===== src/rtl/spi_mem_pkg.sv =====
// Shared definitions for the SPI memory master: wrapper command codes, frame length and FSM states.
package spi_mem_pkg;

   localparam logic [1:0] CMD_WR_ADDR = 2'b00;
   localparam logic [1:0] CMD_WR_DATA = 2'b01;
   localparam logic [1:0] CMD_RD_ADDR = 2'b10;
   localparam logic [1:0] CMD_RD_DATA = 2'b11;

   localparam int         FRAME_LEN  = 11;
   localparam logic [3:0] FRAME_LAST = 4'(FRAME_LEN - 1);

   typedef enum logic [2:0] {
      ST_IDLE,
      ST_ADDR,
      ST_GAP,
      ST_DATA,
      ST_TAIL
   } state_t;

endpackage


===== src/rtl/spi_frame_shifter.sv =====
// One 11-cycle SPI frame: mode bit, 2-bit command, then 8 payload bits MSB first.
// The same shift register serialises tx_byte and collects MISO for read-data frames.
module spi_frame_shifter
   import spi_mem_pkg::*;
(
   input  logic       clk,
   input  logic       rst_n,
   input  logic       start,
   input  logic       mode,
   input  logic [1:0] cmd,
   input  logic [7:0] tx_byte,
   input  logic       MISO,
   output logic       SS_n,
   output logic       MOSI,
   output logic [7:0] rx_byte,
   output logic       done
);

   logic       active;
   logic [3:0] cnt;
   logic [1:0] cmd_r;
   logic [7:0] sr;

   assign done    = active && (cnt == FRAME_LAST);
   // The last MISO bit is taken straight from the pin on the closing edge.
   assign rx_byte = {sr[6:0], MISO};

   always_ff @(posedge clk) begin
      if (!rst_n) begin
         active <= 1'b0;
         cnt    <= 4'd0;
         SS_n   <= 1'b1;
         MOSI   <= 1'b0;
      end else if (start) begin
         active <= 1'b1;
         cnt    <= 4'd0;
         SS_n   <= 1'b0;
         MOSI   <= mode;
      end else if (active) begin
         cnt <= cnt + 4'd1;
         if (cnt == FRAME_LAST) begin
            active <= 1'b0;
            SS_n   <= 1'b1;
            MOSI   <= 1'b0;
         end else if (cnt == 4'd0) begin
            MOSI <= cmd_r[1];
         end else if (cnt == 4'd1) begin
            MOSI <= cmd_r[0];
         end else begin
            MOSI <= sr[7];
         end
      end
   end

   // MISO is shifted in from the edge ending cycle 3; the edge ending cycle 2 only drops tx[7].
   always_ff @(posedge clk) begin
      if (start) begin
         cmd_r <= cmd;
         sr    <= tx_byte;
      end else if (active && (cnt >= 4'd2) && (cnt != FRAME_LAST)) begin
         sr <= {sr[6:0], (cnt == 4'd2) ? 1'b0 : MISO};
      end
   end

endmodule


===== src/rtl/spi_mem_master_ctrl.sv =====
// Host request sequencer: turns one byte read/write into address frame, gap, data frame and tail,
// returning read data on a single-cycle response strobe.
module spi_mem_master_ctrl
   import spi_mem_pkg::*;
#(
   parameter int GAP_CYCLES = 1
)(
   input  logic       clk,
   input  logic       rst_n,
   input  logic       req_valid,
   output logic       req_ready,
   input  logic       req_write,
   input  logic [7:0] req_addr,
   input  logic [7:0] req_wdata,
   output logic       rsp_valid,
   output logic       rsp_write,
   output logic [7:0] rsp_rdata,
   output logic       SS_n,
   output logic       MOSI,
   input  logic       MISO
);

   localparam logic [3:0] GAP_LAST = 4'(GAP_CYCLES - 1);

   state_t     state, state_nxt;
   logic [3:0] gap_cnt;
   logic       gap_done;
   logic       accept;
   logic       op_write;
   logic [7:0] op_wdata;

   logic       frm_start;
   logic       frm_mode;
   logic [1:0] frm_cmd;
   logic [7:0] frm_tx;
   logic [7:0] frm_rx;
   logic       frm_done;

   assign req_ready = (state == ST_IDLE);
   assign accept    = req_ready && req_valid;
   assign gap_done  = (gap_cnt == GAP_LAST);

   always_ff @(posedge clk) begin
      if (!rst_n) state <= ST_IDLE;
      else        state <= state_nxt;
   end

   // Frame launches are decided here so the shifter registers SS_n/MOSI on the same edge.
   always_comb begin
      state_nxt = state;
      frm_start = 1'b0;
      frm_mode  = 1'b0;
      frm_cmd   = CMD_WR_ADDR;
      frm_tx    = 8'h00;
      case (state)
         ST_IDLE: begin
            if (req_valid) begin
               state_nxt = ST_ADDR;
               frm_start = 1'b1;
               frm_mode  = req_write;
               frm_cmd   = req_write ? CMD_WR_ADDR : CMD_RD_ADDR;
               frm_tx    = req_addr;
            end
         end
         ST_ADDR: begin
            if (frm_done) state_nxt = ST_GAP;
         end
         ST_GAP: begin
            if (gap_done) begin
               state_nxt = ST_DATA;
               frm_start = 1'b1;
               frm_mode  = op_write;
               frm_cmd   = op_write ? CMD_WR_DATA : CMD_RD_DATA;
               frm_tx    = op_write ? op_wdata : 8'h00;
            end
         end
         ST_DATA: begin
            if (frm_done) state_nxt = ST_TAIL;
         end
         ST_TAIL: begin
            if (gap_done) state_nxt = ST_IDLE;
         end
         default: state_nxt = ST_IDLE;
      endcase
   end

   always_ff @(posedge clk) begin
      if (accept) begin
         op_write <= req_write;
         op_wdata <= req_wdata;
      end
   end

   always_ff @(posedge clk) begin
      if (!rst_n) begin
         gap_cnt <= 4'd0;
      end else if (((state == ST_GAP) || (state == ST_TAIL)) && !gap_done) begin
         gap_cnt <= gap_cnt + 4'd1;
      end else begin
         gap_cnt <= 4'd0;
      end
   end

   always_ff @(posedge clk) begin
      if (!rst_n) begin
         rsp_valid <= 1'b0;
         rsp_write <= 1'b0;
         rsp_rdata <= 8'h00;
      end else begin
         rsp_valid <= (state == ST_DATA) && frm_done;
         if ((state == ST_DATA) && frm_done) begin
            rsp_write <= op_write;
            rsp_rdata <= op_write ? 8'h00 : frm_rx;
         end
      end
   end

   spi_frame_shifter u_shifter (
      .clk     (clk),
      .rst_n   (rst_n),
      .start   (frm_start),
      .mode    (frm_mode),
      .cmd     (frm_cmd),
      .tx_byte (frm_tx),
      .MISO    (MISO),
      .SS_n    (SS_n),
      .MOSI    (MOSI),
      .rx_byte (frm_rx),
      .done    (frm_done)
   );

endmodule

===== config.mk =====
export PLATFORM = ihp-sg13g2
export DESIGN_NAME = spi_mem_master_ctrl
export DESIGN_NICKNAME = d
export VERILOG_FILES = /design/src/rtl/spi_mem_pkg.sv /design/src/rtl/spi_frame_shifter.sv /design/src/rtl/spi_mem_master_ctrl.sv
export SDC_FILE = /design/constraint.sdc
export NUM_CORES = 1
export LEC_CHECK = 0
export BUFFER_PORTS_ARGS = -buffer_cell sg13g2_buf_4
export CORE_MARGIN = 20
export CORE_UTILIZATION = 50
export CTS_CLUSTER_SIZE = 7
export DETAILED_ROUTE_END_ITERATION = 12
export PLACE_DENSITY = 0.73
export SLEW_MARGIN = 40
export SYNTH_ARGS = -nofsm -noshare
export SYNTH_HDL_FRONTEND = slang
export SYNTH_HIERARCHICAL = 1
export SYNTH_SLANG_ARGS = --single-unit

===== constraint.sdc =====
create_clock -name clk -period 2.7 [get_ports clk]
set_input_delay 0.405 -clock clk [delete_from_list [all_inputs] [get_ports clk]]
set_output_delay 0.405 -clock clk [all_outputs]
set_load 0.05 [all_outputs]

Yosys cells after proc, flatten, opt, wreduce, memory -nomap -nowiden --
Index checks and enable logic that the tools add are counted.
Cells by class: multiplexer cells 36, bitwise logic cells 1, $add $sub $neg 2, reductions and logical operators 18, order comparisons 1, equality and inequality tests 13
Operators with widths (number):
- $mux W8 | 6
- $mux W1 | 16
- $pmux W8 S2 | 1
- $mux W3 | 5
- $pmux W3 S5 | 1
- $ne A2 B2 Y1 const B | 5
- $add A4 B1 Y4 const B | 2
- $logic_not A4 Y1 | 2
- $mux W2 | 4
- $eq A3 B2 Y1 const B | 2
- $logic_and A1 B1 Y1 | 6
- $reduce_bool A2 Y1 | 3
- $reduce_and A5 Y1 | 1
- $eq A4 B1 Y1 const B | 1
- $eq A4 B2 Y1 const B | 1
- $eq A4 B4 Y1 const B | 1
- $ge A4 B2 Y1 const B | 1
- $ne A4 B4 Y1 const B | 1
- $pmux W1 S2 | 2
- $pmux W2 S2 | 1
- $reduce_and A2 Y1 | 2
- $eq A3 B1 Y1 const B | 1
- $eq A3 B3 Y1 const B | 1
- $logic_not A3 Y1 | 1
- other kinds (4) | 4
Storage, ports and cells: logic and storage cells 84, bits of input ports 21, register bits after elaboration 43

Logic depth before layout (Yosys ltp) --
Gate-level depths: netlist of run 1.
word-level depth 6, depth in mapped cells 9, depth with buffers taken out 7

Cells and area by module --
The synthesis of run 1 kept the hierarchy.
By module, submodules not included:
- spi_mem_master_ctrl | instances 1, area an instance 2371.4 µm², cells an instance 137, seq. area each 1273.7 µm²
- spi_frame_shifter | instances 1, area an instance 1589.4 µm², cells an instance 82, seq. area each 832.8 µm²

Worst setup path after synthesis of run 1 --
No wires, ideal clock.
kind flip-flop to flip-flop, from reg gap_cnt[0], to reg u_shifter.sr[1], slack 1.389 ns, arrival time 1.189 ns, buffers on the path 1, stages on the path, launching flop included 7, required time 2.578 ns, cell sequence dfrbpq_1 nor4_2 nand3_1 nand2_1 buf_1 mux2_1 mux2_1
On the way: cells in the longest elaborated chain, start to end 4, elaborated cells between the ends (all ways) 7
Ends and longest elaborated chain:
- start: declaration | RTL line spi_mem_master_ctrl.sv:26 | logic [3:0] gap_cnt;
- start signal: assignment | RTL line spi_mem_master_ctrl.sv:98 | gap_cnt <= gap_cnt + 4'd1;
- $logic_not A4 Y1 (*) | RTL line spi_mem_master_ctrl.sv:41 | assign gap_done = (gap_cnt == GAP_LAST);
- $mux W1 (*) | RTL line spi_mem_master_ctrl.sv:69 | if (gap_done) begin
- $pmux W1 S2 (*) | RTL line spi_mem_master_ctrl.sv:55 | case (state)
- named net frm_start | RTL line spi_mem_master_ctrl.sv:32 | logic frm_start;
- $mux W8 or $reduce_bool A2 Y1 (tied branches)
- end signal: assignment | RTL line spi_frame_shifter.sv:59 | sr <= tx_byte;
- end signal: assignment | RTL line spi_frame_shifter.sv:61 | sr <= {sr[6:0], (cnt == 4'd2) ? 1'b0 : MISO};
- end: declaration | RTL line spi_frame_shifter.sv:22 | logic [7:0] sr;
The timed path passes the listed nets; every way through them passes the cells marked *. A chain may end at the register's enable or synchronous reset.

Final worst setup path of run 1 --
from reg state[1], to reg u_shifter.sr[0]
On the way: cells in the longest elaborated chain, start to end 3, elaborated cells between the ends (all ways) 6
Ends and longest elaborated chain:
- start: declaration | RTL line spi_mem_master_ctrl.sv:25 | state_t state, state_nxt;
- start signal: assignment | RTL line spi_mem_master_ctrl.sv:45 | else state <= state_nxt;
- $eq A3 B2 Y1 or $logic_not A3 Y1 (tied branches) | RTL line spi_mem_master_ctrl.sv:55
- $pmux W1 S2 (*) | RTL line spi_mem_master_ctrl.sv:55
- named net frm_start | RTL line spi_mem_master_ctrl.sv:32
- $mux W8 or $reduce_bool A2 Y1 (tied branches)
Marks and branches as above.

==> results of run 1 <==
-- power breakdown --
| part | total [mW] | internal (mW) | switching (mW) |
|---|---|---|---|
| Clock | 0.269 | 0.128 | 0.141 |
| Combinational | 0.129 | 0.0747 | 0.0545 |
| Sequential | 0.972 | 0.939 | 0.0328 |
-- final timing paths --
kind,from,to,cells after the start
worst max-delay path,state[1],u_shifter/sr[0],9
worst min-delay path,rsp_rdata[7],rsp_rdata[7],2
worst max register to register,state[1],u_shifter/sr[0],9
worst min register to register,rsp_rdata[7],rsp_rdata[7],2
-- cell type report --
| type | count | area share |
|---|---|---|
| multi-input combinational | 135 | 0.3241 |
| timing repair buffer | 44 | 0.1166 |
| clock inverter | 5 | 0.005680 |
| clock buffer | 9 | 0.02726 |
| inverter | 19 | 0.02158 |
| sequential | 43 | 0.4396 |
| tie | 43 | 0.06513 |
-- cells in the final DEF, fill, tap and decap left out, drive strengths merged, types with 3 or more instances in the layout --
| cell type | count |
|---|---|
| buf | 53 |
| nand2 | 10 |
| xor2 | 5 |
| mux2 | 28 |
| nor2 | 11 |
| nand4 | 10 |
| xnor2 | 4 |
| o21ai | 24 |
| nand3 | 14 |
| dfrbpq | 43 |
| inv | 24 |
| nand2b | 3 |
| nor3 | 4 |
| tiehi | 43 |
| a21oi | 14 |
-- worst reg2reg max path, stage delays in order, from the launching register on --
cell	delay [ns]
dfrbpq_1	0.29
nor2b_2	0.22
nand3_1	0.16
nand2_1	0.07
buf_1	0.20
buf_1	0.19
inv_1	0.10
nand2_1	0.05
o21ai_1	0.05
mux2_1	0.12
-- registers in the layout, summed over array words and instances (netlist names), 2 cells and up --
signal and count:
gap_cnt 4, op_wdata 8, rsp_rdata 8, state 3, u_shifter/cmd_r 2, u_shifter/cnt 4, u_shifter/sr 8
-- kinds of logic after synthesis --
| family | count (synthesis) | share of synthesized area |
|---|---|---|
| xor gates and xnor gates | 9 | 0.03298 |
| buffers and inverters | 39 | 0.07238 |
| and+or+nand+nor | 58 | 0.1361 |
| other | 2 | 0.003665 |
| DFF | 43 | 0.5318 |
| muxes | 28 | 0.1287 |
| AOI/OAI and AO/OA | 40 | 0.09437 |
-- metal layers --
layer / wire length, um / global-route usage / vias to the layer above / share of wire
Metal2: 3558 / 0.1516 / 675 / 0.53
Metal5: 0 / 0 / - / 0
Metal3: 2982 / 0.09341 / 27 / 0.45
Metal1: - / - / 891 / -
Metal4: 114 / 0 / 0 / 0.017
==> results by group, run 1 <==
Outcome
  – Status: complete, no violations

STA
  – Slew HR: 0.7290
  – Fmax: 638.2 MHz
  – Clock Skews: 0.005015 ns
  – Setup TNS Final: 0 ns
  – Pins Over Slew Limit: 0
  – RSZ-0062 raised after global routing: false
  – Hold Slack: 0.3067 ns
  – Worst Tran Pin Value: 0.6795 ns
  – Final setup violation count: 0
  – Crit share post-route: 0.5803
  – Post-layout min period: 1.567 ns
  – PnR worst setup slack: 1.133 ns
  – Final Hold Vio Count: 0
  – Max-fanout violation count: 0

Global route
  – Grt ovf: 0
  – Largest net degree at the start of global routing: 9
  – Gr usage total: 0.05955
  – Number of global-route vias before repair: 1,701
  – First-pass GRT wire length: 10,660 um
  – Initial antenna violation count: 0

Place
  – Placed cell area: 4634 um^2
  – Post-DP HPWL: 5295 um
  – Pre-CTS setup slack: 1.168 ns
  – Count of input and output buffers: 33
  – Placed insts: 284
  – RePlAce Congestion: 0.5347

Synth
  – Top cells by area, synth: dfrbpq_1 53%, mux2_1 12%, o21ai_1 5.5%
  – Synthesis Warnings: 4
  – Sequential area share after synthesis: 0.5318
  – Synth area leader: dfrbpq_1
  – Yosys reg bits: 43
  – Synth top area share: 0.5318
  – Distinct cells, synth: 25
  – Most used DFF post-synth: dfrbpq_1
  – Top cells by count, synth: 43 x dfrbpq_1, 27 x mux2_1, 24 x o21ai_1
  – Syn Area/Cell: 18.09 um^2
  – Most frequent cell after synthesis: dfrbpq_1
  – Synthesized area: 3961 um^2
  – Cells after Synth: 219

Setup path
  – Setup crit end kind: flip-flop
  – Flop2flop setup slack: 1.13 ns
  – Critical path class: reg2reg
  – Critical path's top delay family: simple AND/OR/NAND/NOR gates
  – Cells along the critical path: nor2b_2 > nand3_1 > nand2_1 > buf_1 > buf_1 > inv_1 > nand2_1 > o21ai_1 > mux2_1
  – Crit path required time: 2.81 ns
  – CP Data Arrival Time: 1.68 ns
  – Buffers and inverters on the worst path: 3
  – Critical Path Start Type: flip-flop
  – Slowest cell on crit path: dfrbpq_1
  – Biggest fanout along the worst timing path: 8
  – CP max stage delay: 0.29 ns

Drt
  – DR iter-0 viols: 41
  – DRC: 0
  – First-pass iteration count of the detailed router: 4
  – Vias: 1,593
  – Final wirelength: 6655 um
  – WL/cell: 22.33 um
  – Vias per std cell: 5.346
  – Routed Antenna Nets: 0

Worst hold path
  – Worst hold-check path type: reg2reg

Clock network
  – CTS tree: built
  – Worst-Skew Late Latency: 0.23 ns
  – H-tree levels: 3
  – CTS Buffer Depth: 2
  – Num CTS Buffers: 9
  – Post-CTS Resized: 0
  – Hold_buf cts: 0
  – Clock slew at reported path FFs: 0.04 ns
  – Setup Buffers After CTS: 0
  – Clk sinks: 43
  – Root Buffer: buf_4

Layout
  – Core Util, Final: 0.6489
  – Net count, final: 316
  – Layout Cells excl Fill: 298
  – Share of cells above drive strength 1: 0.1544
  – Area Growth Syn to Fin: 20.98%
  – Multi-input logic area: 1553 um^2
  – ANT cells: 0
  – FILL cells: 394
  – Design area: 4792 um^2
  – Sequential Area: 2107 um^2

Die
  – IO Pins: 34
  – # Taps: 0
  – Die footprint: 16,640 um^2
  – Die Wd: 129.0 um
  – Initial Util: 0.5364
  – FP Rows: 22
  – Core box area: 7385 um^2
  – DIE HEIGHT: 129.0 um

Job
  – Max cap viols: 0

Power and ir drop
  – Pwr Density: 286.1 nW/um^2
  – Leakage: 182.2 nW
  – Max VDD drop: 2.515 mV
  – Total Power: 1.371 mW
Note: power is estimated with default switching activity, not from simulation.
==> run 2, diff against run 1 <==
--- a/config.mk
+++ b/config.mk
@@ -5,12 +5,13 @@
 export SDC_FILE = /design/constraint.sdc
 export NUM_CORES = 1
 export LEC_CHECK = 0
+export ABC_AREA = 1
 export BUFFER_PORTS_ARGS = -buffer_cell sg13g2_buf_4
 export CORE_MARGIN = 20
 export CORE_UTILIZATION = 50
 export CTS_CLUSTER_SIZE = 7
 export DETAILED_ROUTE_END_ITERATION = 12
-export PLACE_DENSITY = 0.73
+export PLACE_DENSITY = 0.76
 export SLEW_MARGIN = 40
 export SYNTH_ARGS = -nofsm -noshare
 export SYNTH_HDL_FRONTEND = slang
==> constraint.sdc (replaced) <==
create_clock -name clk -period 1.4 [get_ports clk]
set_input_delay 0.21 -clock clk [delete_from_list [all_inputs] [get_ports clk]]
set_output_delay 0.21 -clock clk [all_outputs]
set_load 0.05 [all_outputs]
==> results by group, run 2 <==
Setup path
  – Crit path required time: 1.51 ns (was 2.81 ns)
  – Setup crit end kind: flip-flop (unchanged)
  – Critical path class: reg2reg (unchanged)
  – CP Data Arrival Time: 1.41 ns (was 1.68 ns)
  – Biggest fanout along the worst timing path: 6 (was 8)
  – Critical Path Start Type: flip-flop (unchanged)

Place
  – RePlAce Congestion: 0.5282 (was 0.5347)
  – Count of input and output buffers: 33 (unchanged)
  – Placed insts: 339 (was 284)
  – Post-DP HPWL: 5476 um (was 5295 um)

Global route
  – Grt ovf: 0 (unchanged)
  – First-pass GRT wire length: 10,520 um (was 10,660 um)
  – Largest net degree at the start of global routing: 9 (unchanged)
  – Gr usage total: 0.05844 (was 0.05955)
  – Initial antenna violation count: 0 (unchanged)
  – Number of global-route vias before repair: 1,755 (was 1,701)

Clock network
  – Root Buffer: buf_4 (unchanged)
  – Post-CTS Resized: 0 (unchanged)
  – Setup Buffers After CTS: 0 (unchanged)
  – Worst-Skew Late Latency: 0.23 ns (about the same)
  – Num CTS Buffers: 9 (unchanged)
  – CTS tree: built (unchanged)
  – Hold_buf cts: 0 (unchanged)
  – Clock slew at reported path FFs: 0.05 ns (was 0.04 ns)
  – Clk sinks: 43 (unchanged)
  – H-tree levels: 3 (unchanged)
  – CTS Buffer Depth: 2 (unchanged)

Worst hold path
  – Worst hold-check path type: in2reg (was reg2reg)

Drt
  – Metal2 WL: 3498 um (was 3558 um)
  – DR iter-0 viols: 76 (was 41)
  – Routed Antenna Nets: 0 (unchanged)
  – Max layer used: Metal4 (unchanged)
  – Final wirelength: 6633 um (was 6655 um)
  – Metal3 wire length: 3062 um (was 2982 um)
  – WL Metal4: 73 um (was 114 um)
  – Vias per std cell: 4.910 (was 5.346)
  – Vias: 1,743 (was 1,593)
  – DRC: 0 (unchanged)
  – First-pass iteration count of the detailed router: 4 (unchanged)
  – WL/cell: 18.68 um (was 22.33 um)

Outcome
  – Status: complete, no violations (unchanged)

Power and ir drop
  – Comb pwr share: 0.315 (was 0.094)
  – Flop pwr share: 0.555 (was 0.709)
  – Max VDD drop: 6.759 mV (was 2.515 mV)
  – Pwr Density: 841.4 nW/um^2 (was 286.1 nW/um^2)
  – Clock power frac: 0.130 (was 0.197)
  – Leakage: 174.4 nW (was 182.2 nW)
  – Internal power: 2.963 mW (was 1.142 mW)
  – Switching power: 1.160 mW (was 228.7 uW)
  – Sw frac: 0.2813 (was 0.1668)

STA
  – Final setup violation count: 0 (unchanged)
  – Worst Tran Pin Value: 0.1934 ns (was 0.6795 ns)
  – Final Hold Vio Count: 0 (unchanged)
  – Pins Over Slew Limit: 0 (unchanged)
  – Clock Skews: 0.01031 ns (was 0.005015 ns)
  – Max-fanout violation count: 0 (unchanged)
  – Slew HR: 0.9229 (was 0.7290)
  – Post-layout min period: 1.300 ns (was 1.567 ns)
  – Fmax: 769.1 MHz (was 638.2 MHz)
  – RSZ-0062 raised after global routing: false (unchanged)
  – Crit share post-route: 0.9288 (was 0.5803)
  – Hold Slack: 0.1573 ns (was 0.3067 ns)

Layout
  – Most frequent cells in the layout: 43 x nand2_1, 43 x tiehi, 42 x buf_4, 40 x dfrbpq_1, 32 x nor2_1 (was 43 x dfrbpq_1, 43 x tiehi, 42 x buf_4, 27 x mux2_1)
  – FILL cells: 393 (was 394)
  – Net count, final: 371 (was 316)
  – Multi-input logic area: 1559 um^2 (was 1553 um^2)
  – Sequential Area: 2112 um^2 (was 2107 um^2)
  – Largest regs: op_wdata (8), rsp_rdata (8), u_shifter/sr (8) (unchanged)
  – Area Growth Syn to Fin: 23.96% (was 20.98%)
  – Share of cells above drive strength 1: 0.1831 (was 0.1544)
  – ANT cells: 0 (unchanged)
  – Layout Cells excl Fill: 355 (was 298)

Synth
  – Syn Area/Cell: 14.98 um^2 (was 18.09 um^2)
  – Sequential area share after synthesis: 0.5329 (was 0.5318)
  – Yosys reg bits: 43 (unchanged)
  – Compound-cell area share of the yosys netlist: 0.1023 (was 0.09437)
  – Distinct cells, synth: 24 (was 25)
  – Synth area leader: dfrbpq_1 (unchanged)
  – Top cells by area, synth: dfrbpq_1 53%, nand2_1 7.9%, nor2_1 6.1% (was dfrbpq_1 53%, mux2_1 12%, o21ai_1 5.5%)
  – Fraction of synthesized area in multiplexers: 0.009179 (was 0.1287)
  – Synthesized area: 3954 um^2 (was 3961 um^2)
  – Synthesis Warnings: 4 (unchanged)
  – Cells after Synth: 264 (was 219)
  – Most used DFF post-synth: dfrbpq_1 (unchanged)
  – Top cells by count, synth: 43 x dfrbpq_1, 43 x nand2_1, 33 x nor2_1 (was 43 x dfrbpq_1, 27 x mux2_1, 24 x o21ai_1)
  – Simple-Gate Fraction of Synth Area: 0.2781 (was 0.1361)
  – XOR/XNOR Fraction of Synth Area: 0.003672 (was 0.03298)
  – Synth top area share: 0.5329 (was 0.5318)
  – Main combinational cell family by area after synthesis: simple AND/OR/NAND/NOR gates (unchanged)

Die
  – Die Wd: 128.9 um (was 129.0 um)
  – Initial Util: 0.5383 (was 0.5364)
  – # Taps: 0 (unchanged)
  – IO Pins: 34 (unchanged)
  – DIE HEIGHT: 128.9 um (was 129.0 um)
  – FP Rows: 22 (unchanged)
  – Core box area: 7345 um^2 (was 7385 um^2)
  – Die footprint: 16,620 um^2 (was 16,640 um^2)

Job
  – Max cap viols: 0 (unchanged)
## run 2: cell types whose count changed after synthesis, sizes merged, moves of 3 or more
| cell | previous run | this run |
|---|---|---|
| inv | 19 | 27 |
| xnor2 | 4 | 1 |
| mux2 | 28 | 2 |
| nor3 | 4 | 9 |
| nand4 | 10 | 0 |
| o21ai | 24 | 21 |
| nand2b | 3 | 15 |
| a22oi | 0 | 8 |
| nand2 | 10 | 48 |
| xor2 | 5 | 0 |
| nor2b | 1 | 4 |
| buf | 20 | 14 |
| nor2 | 11 | 40 |
## run 2: layout make-up
class / count / area share
Multi-Input combinational cell: 178 / 0.3180
Tie cell: 43 / 0.06368
Clock inverter: 5 / 0.005554
Timing Repair Buffer: 48 / 0.1203
Sequential cell: 43 / 0.4310
Inverter: 27 / 0.03184
Clock buffer: 11 / 0.02962
## run 2: through the flow
stage               setup TNS [ns]  total power [mW]  utilization  cell area (um^2)  setup slack (ns)
floorplan                  -0.8370             3.313            -              4271          -0.09729
global placement                 0             3.587       0.6433              4725            0.1345
detailed placement               0             3.614       0.6433              4725            0.1093
CTS                              0             4.154       0.6667              4897           0.08470
global route                     0             4.373       0.6672              4901          0.007856
finish                           0             4.123       0.6672              4901           0.09974
## run 2: metal layers
layer | vias up | global-route usage
Metal3 | 13 | 0.09912
Metal4 | 0 | 0
Metal5 | - | 0
Metal1 | 1009 | -
Metal2 | 721 | 0.1391
## run 2: power by group through the flow
stage | Clock [mW] | Combinational, mW | Sequential [mW]
after detailed placement | 0 | 1.30 | 2.31
after global placement | 0 | 1.28 | 2.31
after global routing | 0.610 | 1.45 | 2.31
after CTS | 0.558 | 1.30 | 2.29
after floorplan | 0 | 1.02 | 2.29
final | 0.537 | 1.30 | 2.29
## run 2: cell families (layout without fill, tap and decap cells)
kind of cell           Yosys count  in the layout
AND/OR/NAND/NOR                132            132
AO/OA/AOI/OAI                   43             43
flip-flops                      43             43
buffers and inverters           41             91
other                            2             43
multiplexers                     2              2
XOR/XNOR                         1              1
## run 2: critical path, stage by stage (launching register included)
cell and delay, ns:
dfrbpq_1 0.21, nor2_2 0.08, nand3_1 0.18, nor2_2 0.13, nand2_2 0.11, buf_1 0.12
o21ai_1 0.12, o21ai_1 0.09, nand2b_2 0.11, nand2_1 0.03
## run 2: worst paths after layout
check / startpoint / to / slack, ns / cells after the start
setup / recovery: gap_cnt[0] / u_shifter/sr[5] / 0.1 / 9
setup reg to reg: gap_cnt[0] / u_shifter/sr[5] / 0.1 / 9
hold reg to reg: op_wdata[5] / op_wdata[5] / 0.30 / 2
hold / removal: req_wdata[3] / op_wdata[3] / 0.16 / 3
==> run 3, diff against run 2 <==
--- a/config.mk
+++ b/config.mk
@@ -15,5 +15,4 @@
 export SLEW_MARGIN = 40
 export SYNTH_ARGS = -nofsm -noshare
 export SYNTH_HDL_FRONTEND = slang
-export SYNTH_HIERARCHICAL = 1
 export SYNTH_SLANG_ARGS = --single-unit
==> results by group, run 3 <==
Layout
  – Largest regs: op_wdata (8), rsp_rdata (8), u_shifter.sr (8) (was op_wdata (8), rsp_rdata (8), u_shifter/sr (8))
  – Commonest non-fill, non-tap cell in the layout: nand2_1
  – Most frequent cells in the layout: 61 x nand2_1, 43 x dfrbpq_1, 43 x tiehi, 42 x buf_4 (was 43 x nand2_1, 43 x tiehi, 42 x buf_4, 40 x dfrbpq_1, 32 x nor2_1)
  – Area Growth Syn to Fin: 23.05% (was 23.96%)
  – Net count, final: 355 (was 371)
  – Share of cells above drive strength 1: 0.1840 (was 0.1831)
  – FILL cells: 387 (was 393)
  – ANT cells: 0 (unchanged)
  – Core Util, Final: 0.6577 (was 0.6672)

Clock network
  – H-tree levels: 3 (unchanged)
  – Post-CTS Resized: 0 (unchanged)
  – Num CTS Buffers: 9 (unchanged)
  – Clk sinks: 43 (unchanged)
  – Root Buffer: buf_4 (unchanged)
  – Clock slew at reported path FFs: 0.05 ns (about the same)
  – Worst-Skew Late Latency: 0.23 ns (about the same)
  – CTS tree: built (unchanged)
  – CTS Buffer Depth: 2 (unchanged)
  – Hold_buf cts: 0 (unchanged)
  – Setup Buffers After CTS: 0 (unchanged)

Drt
  – DR iter-0 viols: 82 (was 76)
  – Final wirelength: 6272 um (was 6633 um)
  – WL/cell: 18.61 um (was 18.68 um)
  – First-pass iteration count of the detailed router: 4 (unchanged)
  – Routed Antenna Nets: 0 (unchanged)
  – DRC: 0 (unchanged)
  – Vias per std cell: 5.089 (was 4.910)
  – Vias: 1,715 (was 1,743)

STA
  – Hold Slack: 0.1571 ns (was 0.1573 ns)
  – Post-layout min period: 1.093 ns (was 1.300 ns)
  – Worst Tran Pin Value: 0.2102 ns (was 0.1934 ns)
  – Clock Skews: 0.003831 ns (was 0.01031 ns)
  – Final Hold Vio Count: 0 (unchanged)
  – Slew HR: 0.9162 (was 0.9229)
  – Setup TNS Final: 0 ns (unchanged)
  – Pins Over Slew Limit: 0 (unchanged)
  – Crit share post-route: 0.7806 (was 0.9288)
  – RSZ-0062 raised after global routing: false (unchanged)
  – Fmax: 915.1 MHz (was 769.1 MHz)
  – Final setup violation count: 0 (unchanged)
  – Max-fanout violation count: 0 (unchanged)

Die
  – Die Wd: 128.4 um (was 128.9 um)
  – # Taps: 0 (unchanged)
  – Core box area: 7305 um^2 (was 7345 um^2)
  – Die footprint: 16,480 um^2 (was 16,620 um^2)
  – Initial Util: 0.5345 (was 0.5383)
  – IO Pins: 34 (unchanged)
  – DIE HEIGHT: 128.4 um (was 128.9 um)
  – FP Rows: 22 (unchanged)

Synth
  – Cells after Synth: 246 (was 264)
  – Synth area leader: dfrbpq_1 (unchanged)
  – Yosys reg bits: 43 (unchanged)
  – Synthesis Warnings: 1 (was 4)
  – Synth top area share: 0.5395 (was 0.5329)
  – Most used DFF post-synth: dfrbpq_1 (unchanged)
  – Top cells by area, synth: dfrbpq_1 54%, nand2_1 11%, nand3_1 5.3% (was dfrbpq_1 53%, nand2_1 7.9%, nor2_1 6.1%)
  – Distinct cells, synth: 25 (was 24)
  – Most frequent cell after synthesis: nand2_1
  – Syn Area/Cell: 15.87 um^2 (was 14.98 um^2)
  – Sequential area share after synthesis: 0.5395 (was 0.5329)
  – Synthesized area: 3905 um^2 (was 3954 um^2)
  – Top cells by count, synth: 61 x nand2_1, 43 x dfrbpq_1, 23 x nand3_1, 23 x nor2_1, 18 x inv_1 (was 43 x dfrbpq_1, 43 x nand2_1, 33 x nor2_1)

Place
  – Count of input and output buffers: 33 (unchanged)
  – RePlAce Congestion: 0.5091 (was 0.5282)
  – Post-DP HPWL: 5022 um (was 5476 um)

Power and ir drop
  – Switching power: 789.1 uW (was 1.160 mW)
  – Pwr Density: 697.7 nW/um^2 (was 841.4 nW/um^2)
  – Clock power frac: 0.156 (was 0.130)
  – Leakage: 178.4 nW (was 174.4 nW)
  – Max VDD drop: 7.197 mV (was 6.759 mV)
  – Total Power: 3.352 mW (was 4.123 mW)
  – Sw frac: 0.2354 (was 0.2813)
  – Comb pwr share: 0.204 (was 0.315)
  – Internal power: 2.563 mW (was 2.963 mW)
  – Flop pwr share: 0.640 (was 0.555)

Setup path
  – Setup crit end kind: flip-flop (unchanged)
  – Critical Path Start Type: flip-flop (unchanged)
  – Crit path required time: 1.52 ns (was 1.51 ns)
  – Critical path class: reg2reg (unchanged)
  – CP Data Arrival Time: 1.21 ns (was 1.41 ns)
  – Biggest fanout along the worst timing path: 8 (was 6)

Global route
  – Initial antenna violation count: 0 (unchanged)
  – Largest net degree at the start of global routing: 9 (unchanged)
  – First-pass GRT wire length: 10,150 um (was 10,520 um)
  – Number of global-route vias before repair: 1,750 (was 1,755)
  – Gr usage total: 0.05744 (was 0.05844)
  – Grt ovf: 0 (unchanged)

Outcome
  – Status: complete, no violations (unchanged)

Worst hold path
  – Worst hold-check path type: in2reg (unchanged)

Job
  – Max cap viols: 0 (unchanged)
==> run 3: cell count changes after synthesis, sizes merged, moves of 2 or more <==
cell | previous run | this run
a21o | 0 | 2
a21oi | 14 | 8
a22oi | 8 | 1
buf | 14 | 7
inv | 27 | 22
mux2 | 2 | 8
nand2 | 48 | 69
nand2b | 15 | 0
nand3 | 15 | 23
nor2 | 40 | 29
nor3 | 9 | 11
o21ai | 21 | 13
==> run 3: cells by family after synthesis <==
| group | count (synthesis) | share of synthesized area |
|---|---|---|
| AOI/OAI and AO/OA | 24 | 0.05808 |
| muxes | 8 | 0.03718 |
| buffers and inverters | 29 | 0.06320 |
| xor gates and xnor gates | 2 | 0.007435 |
| and+or+nand+nor | 139 | 0.2928 |
| DFF | 43 | 0.5395 |
| other | 1 | 0.001859 |
==> run 3: path summary, 6_finish.rpt <==
kind | slack [ns] | end | start | depth (start not counted)
hold / removal | 0.16 | u_shifter.SS_n | rst_n | 2
setup / recovery | 0.31 | op_wdata[6] | state[2] | 5
setup reg to reg | 0.31 | op_wdata[6] | state[2] | 5
hold reg to reg | 0.29 | gap_cnt[0] | gap_cnt[0] | 1
==> run 3: worst max-delay path, stage by stage, from the launching register on <==
cell	delay, ns
dfrbpq_1	0.23
nor2_2	0.11
nand2_2	0.07
nor2b_2	0.12
buf_1	0.23
mux2_1	0.21
==> run 3: stage by stage <==
stage | setup slack (ns) | instances | area, um^2
6_report | 0.3072 | 337 | 4805
5_1_grt | 0.2011 | 337 | 4805
4_1_cts | 0.3037 | 337 | 4805
3_3_place_gp | 0.3562 | 323 | 4647
3_5_place_dp | 0.3175 | 323 | 4647
2_1_floorplan | 0.3302 | 288 | 4209
==> run 3: per-layer routing <==
layer | up-vias | wire (um) | track usage
Metal4 | 0 | 119 | 0
Metal2 | 727 | 3242 | 0.1417
Metal3 | 26 | 2909 | 0.09374
Metal1 | 962 | - | -
Metal5 | - | 0 | 0
==> run 3: layout make-up <==
type / instances / area (um^2) / area share
Inverter: 22 / 137.9 / 0.02870
Multi-Input combinational cell: 173 / 1544 / 0.3214
Timing Repair Buffer: 42 / 546.1 / 0.1137
Sequential cell: 43 / 2107 / 0.4384
Clock inverter: 5 / 27.22 / 0.005665
Clock buffer: 9 / 130.6 / 0.02719
Tie cell: 43 / 312.1 / 0.06495
==> run 3: power by group through the flow <==
stage / clock [mW] / combinational (mW) / sequential (mW)
floorplan: 0 / 0.528 / 2.15
global placement: 0 / 0.665 / 2.17
detailed placement: 0 / 0.678 / 2.17
CTS: 0.546 / 0.681 / 2.15
global route: 0.589 / 0.759 / 2.17
finish: 0.524 / 0.682 / 2.15
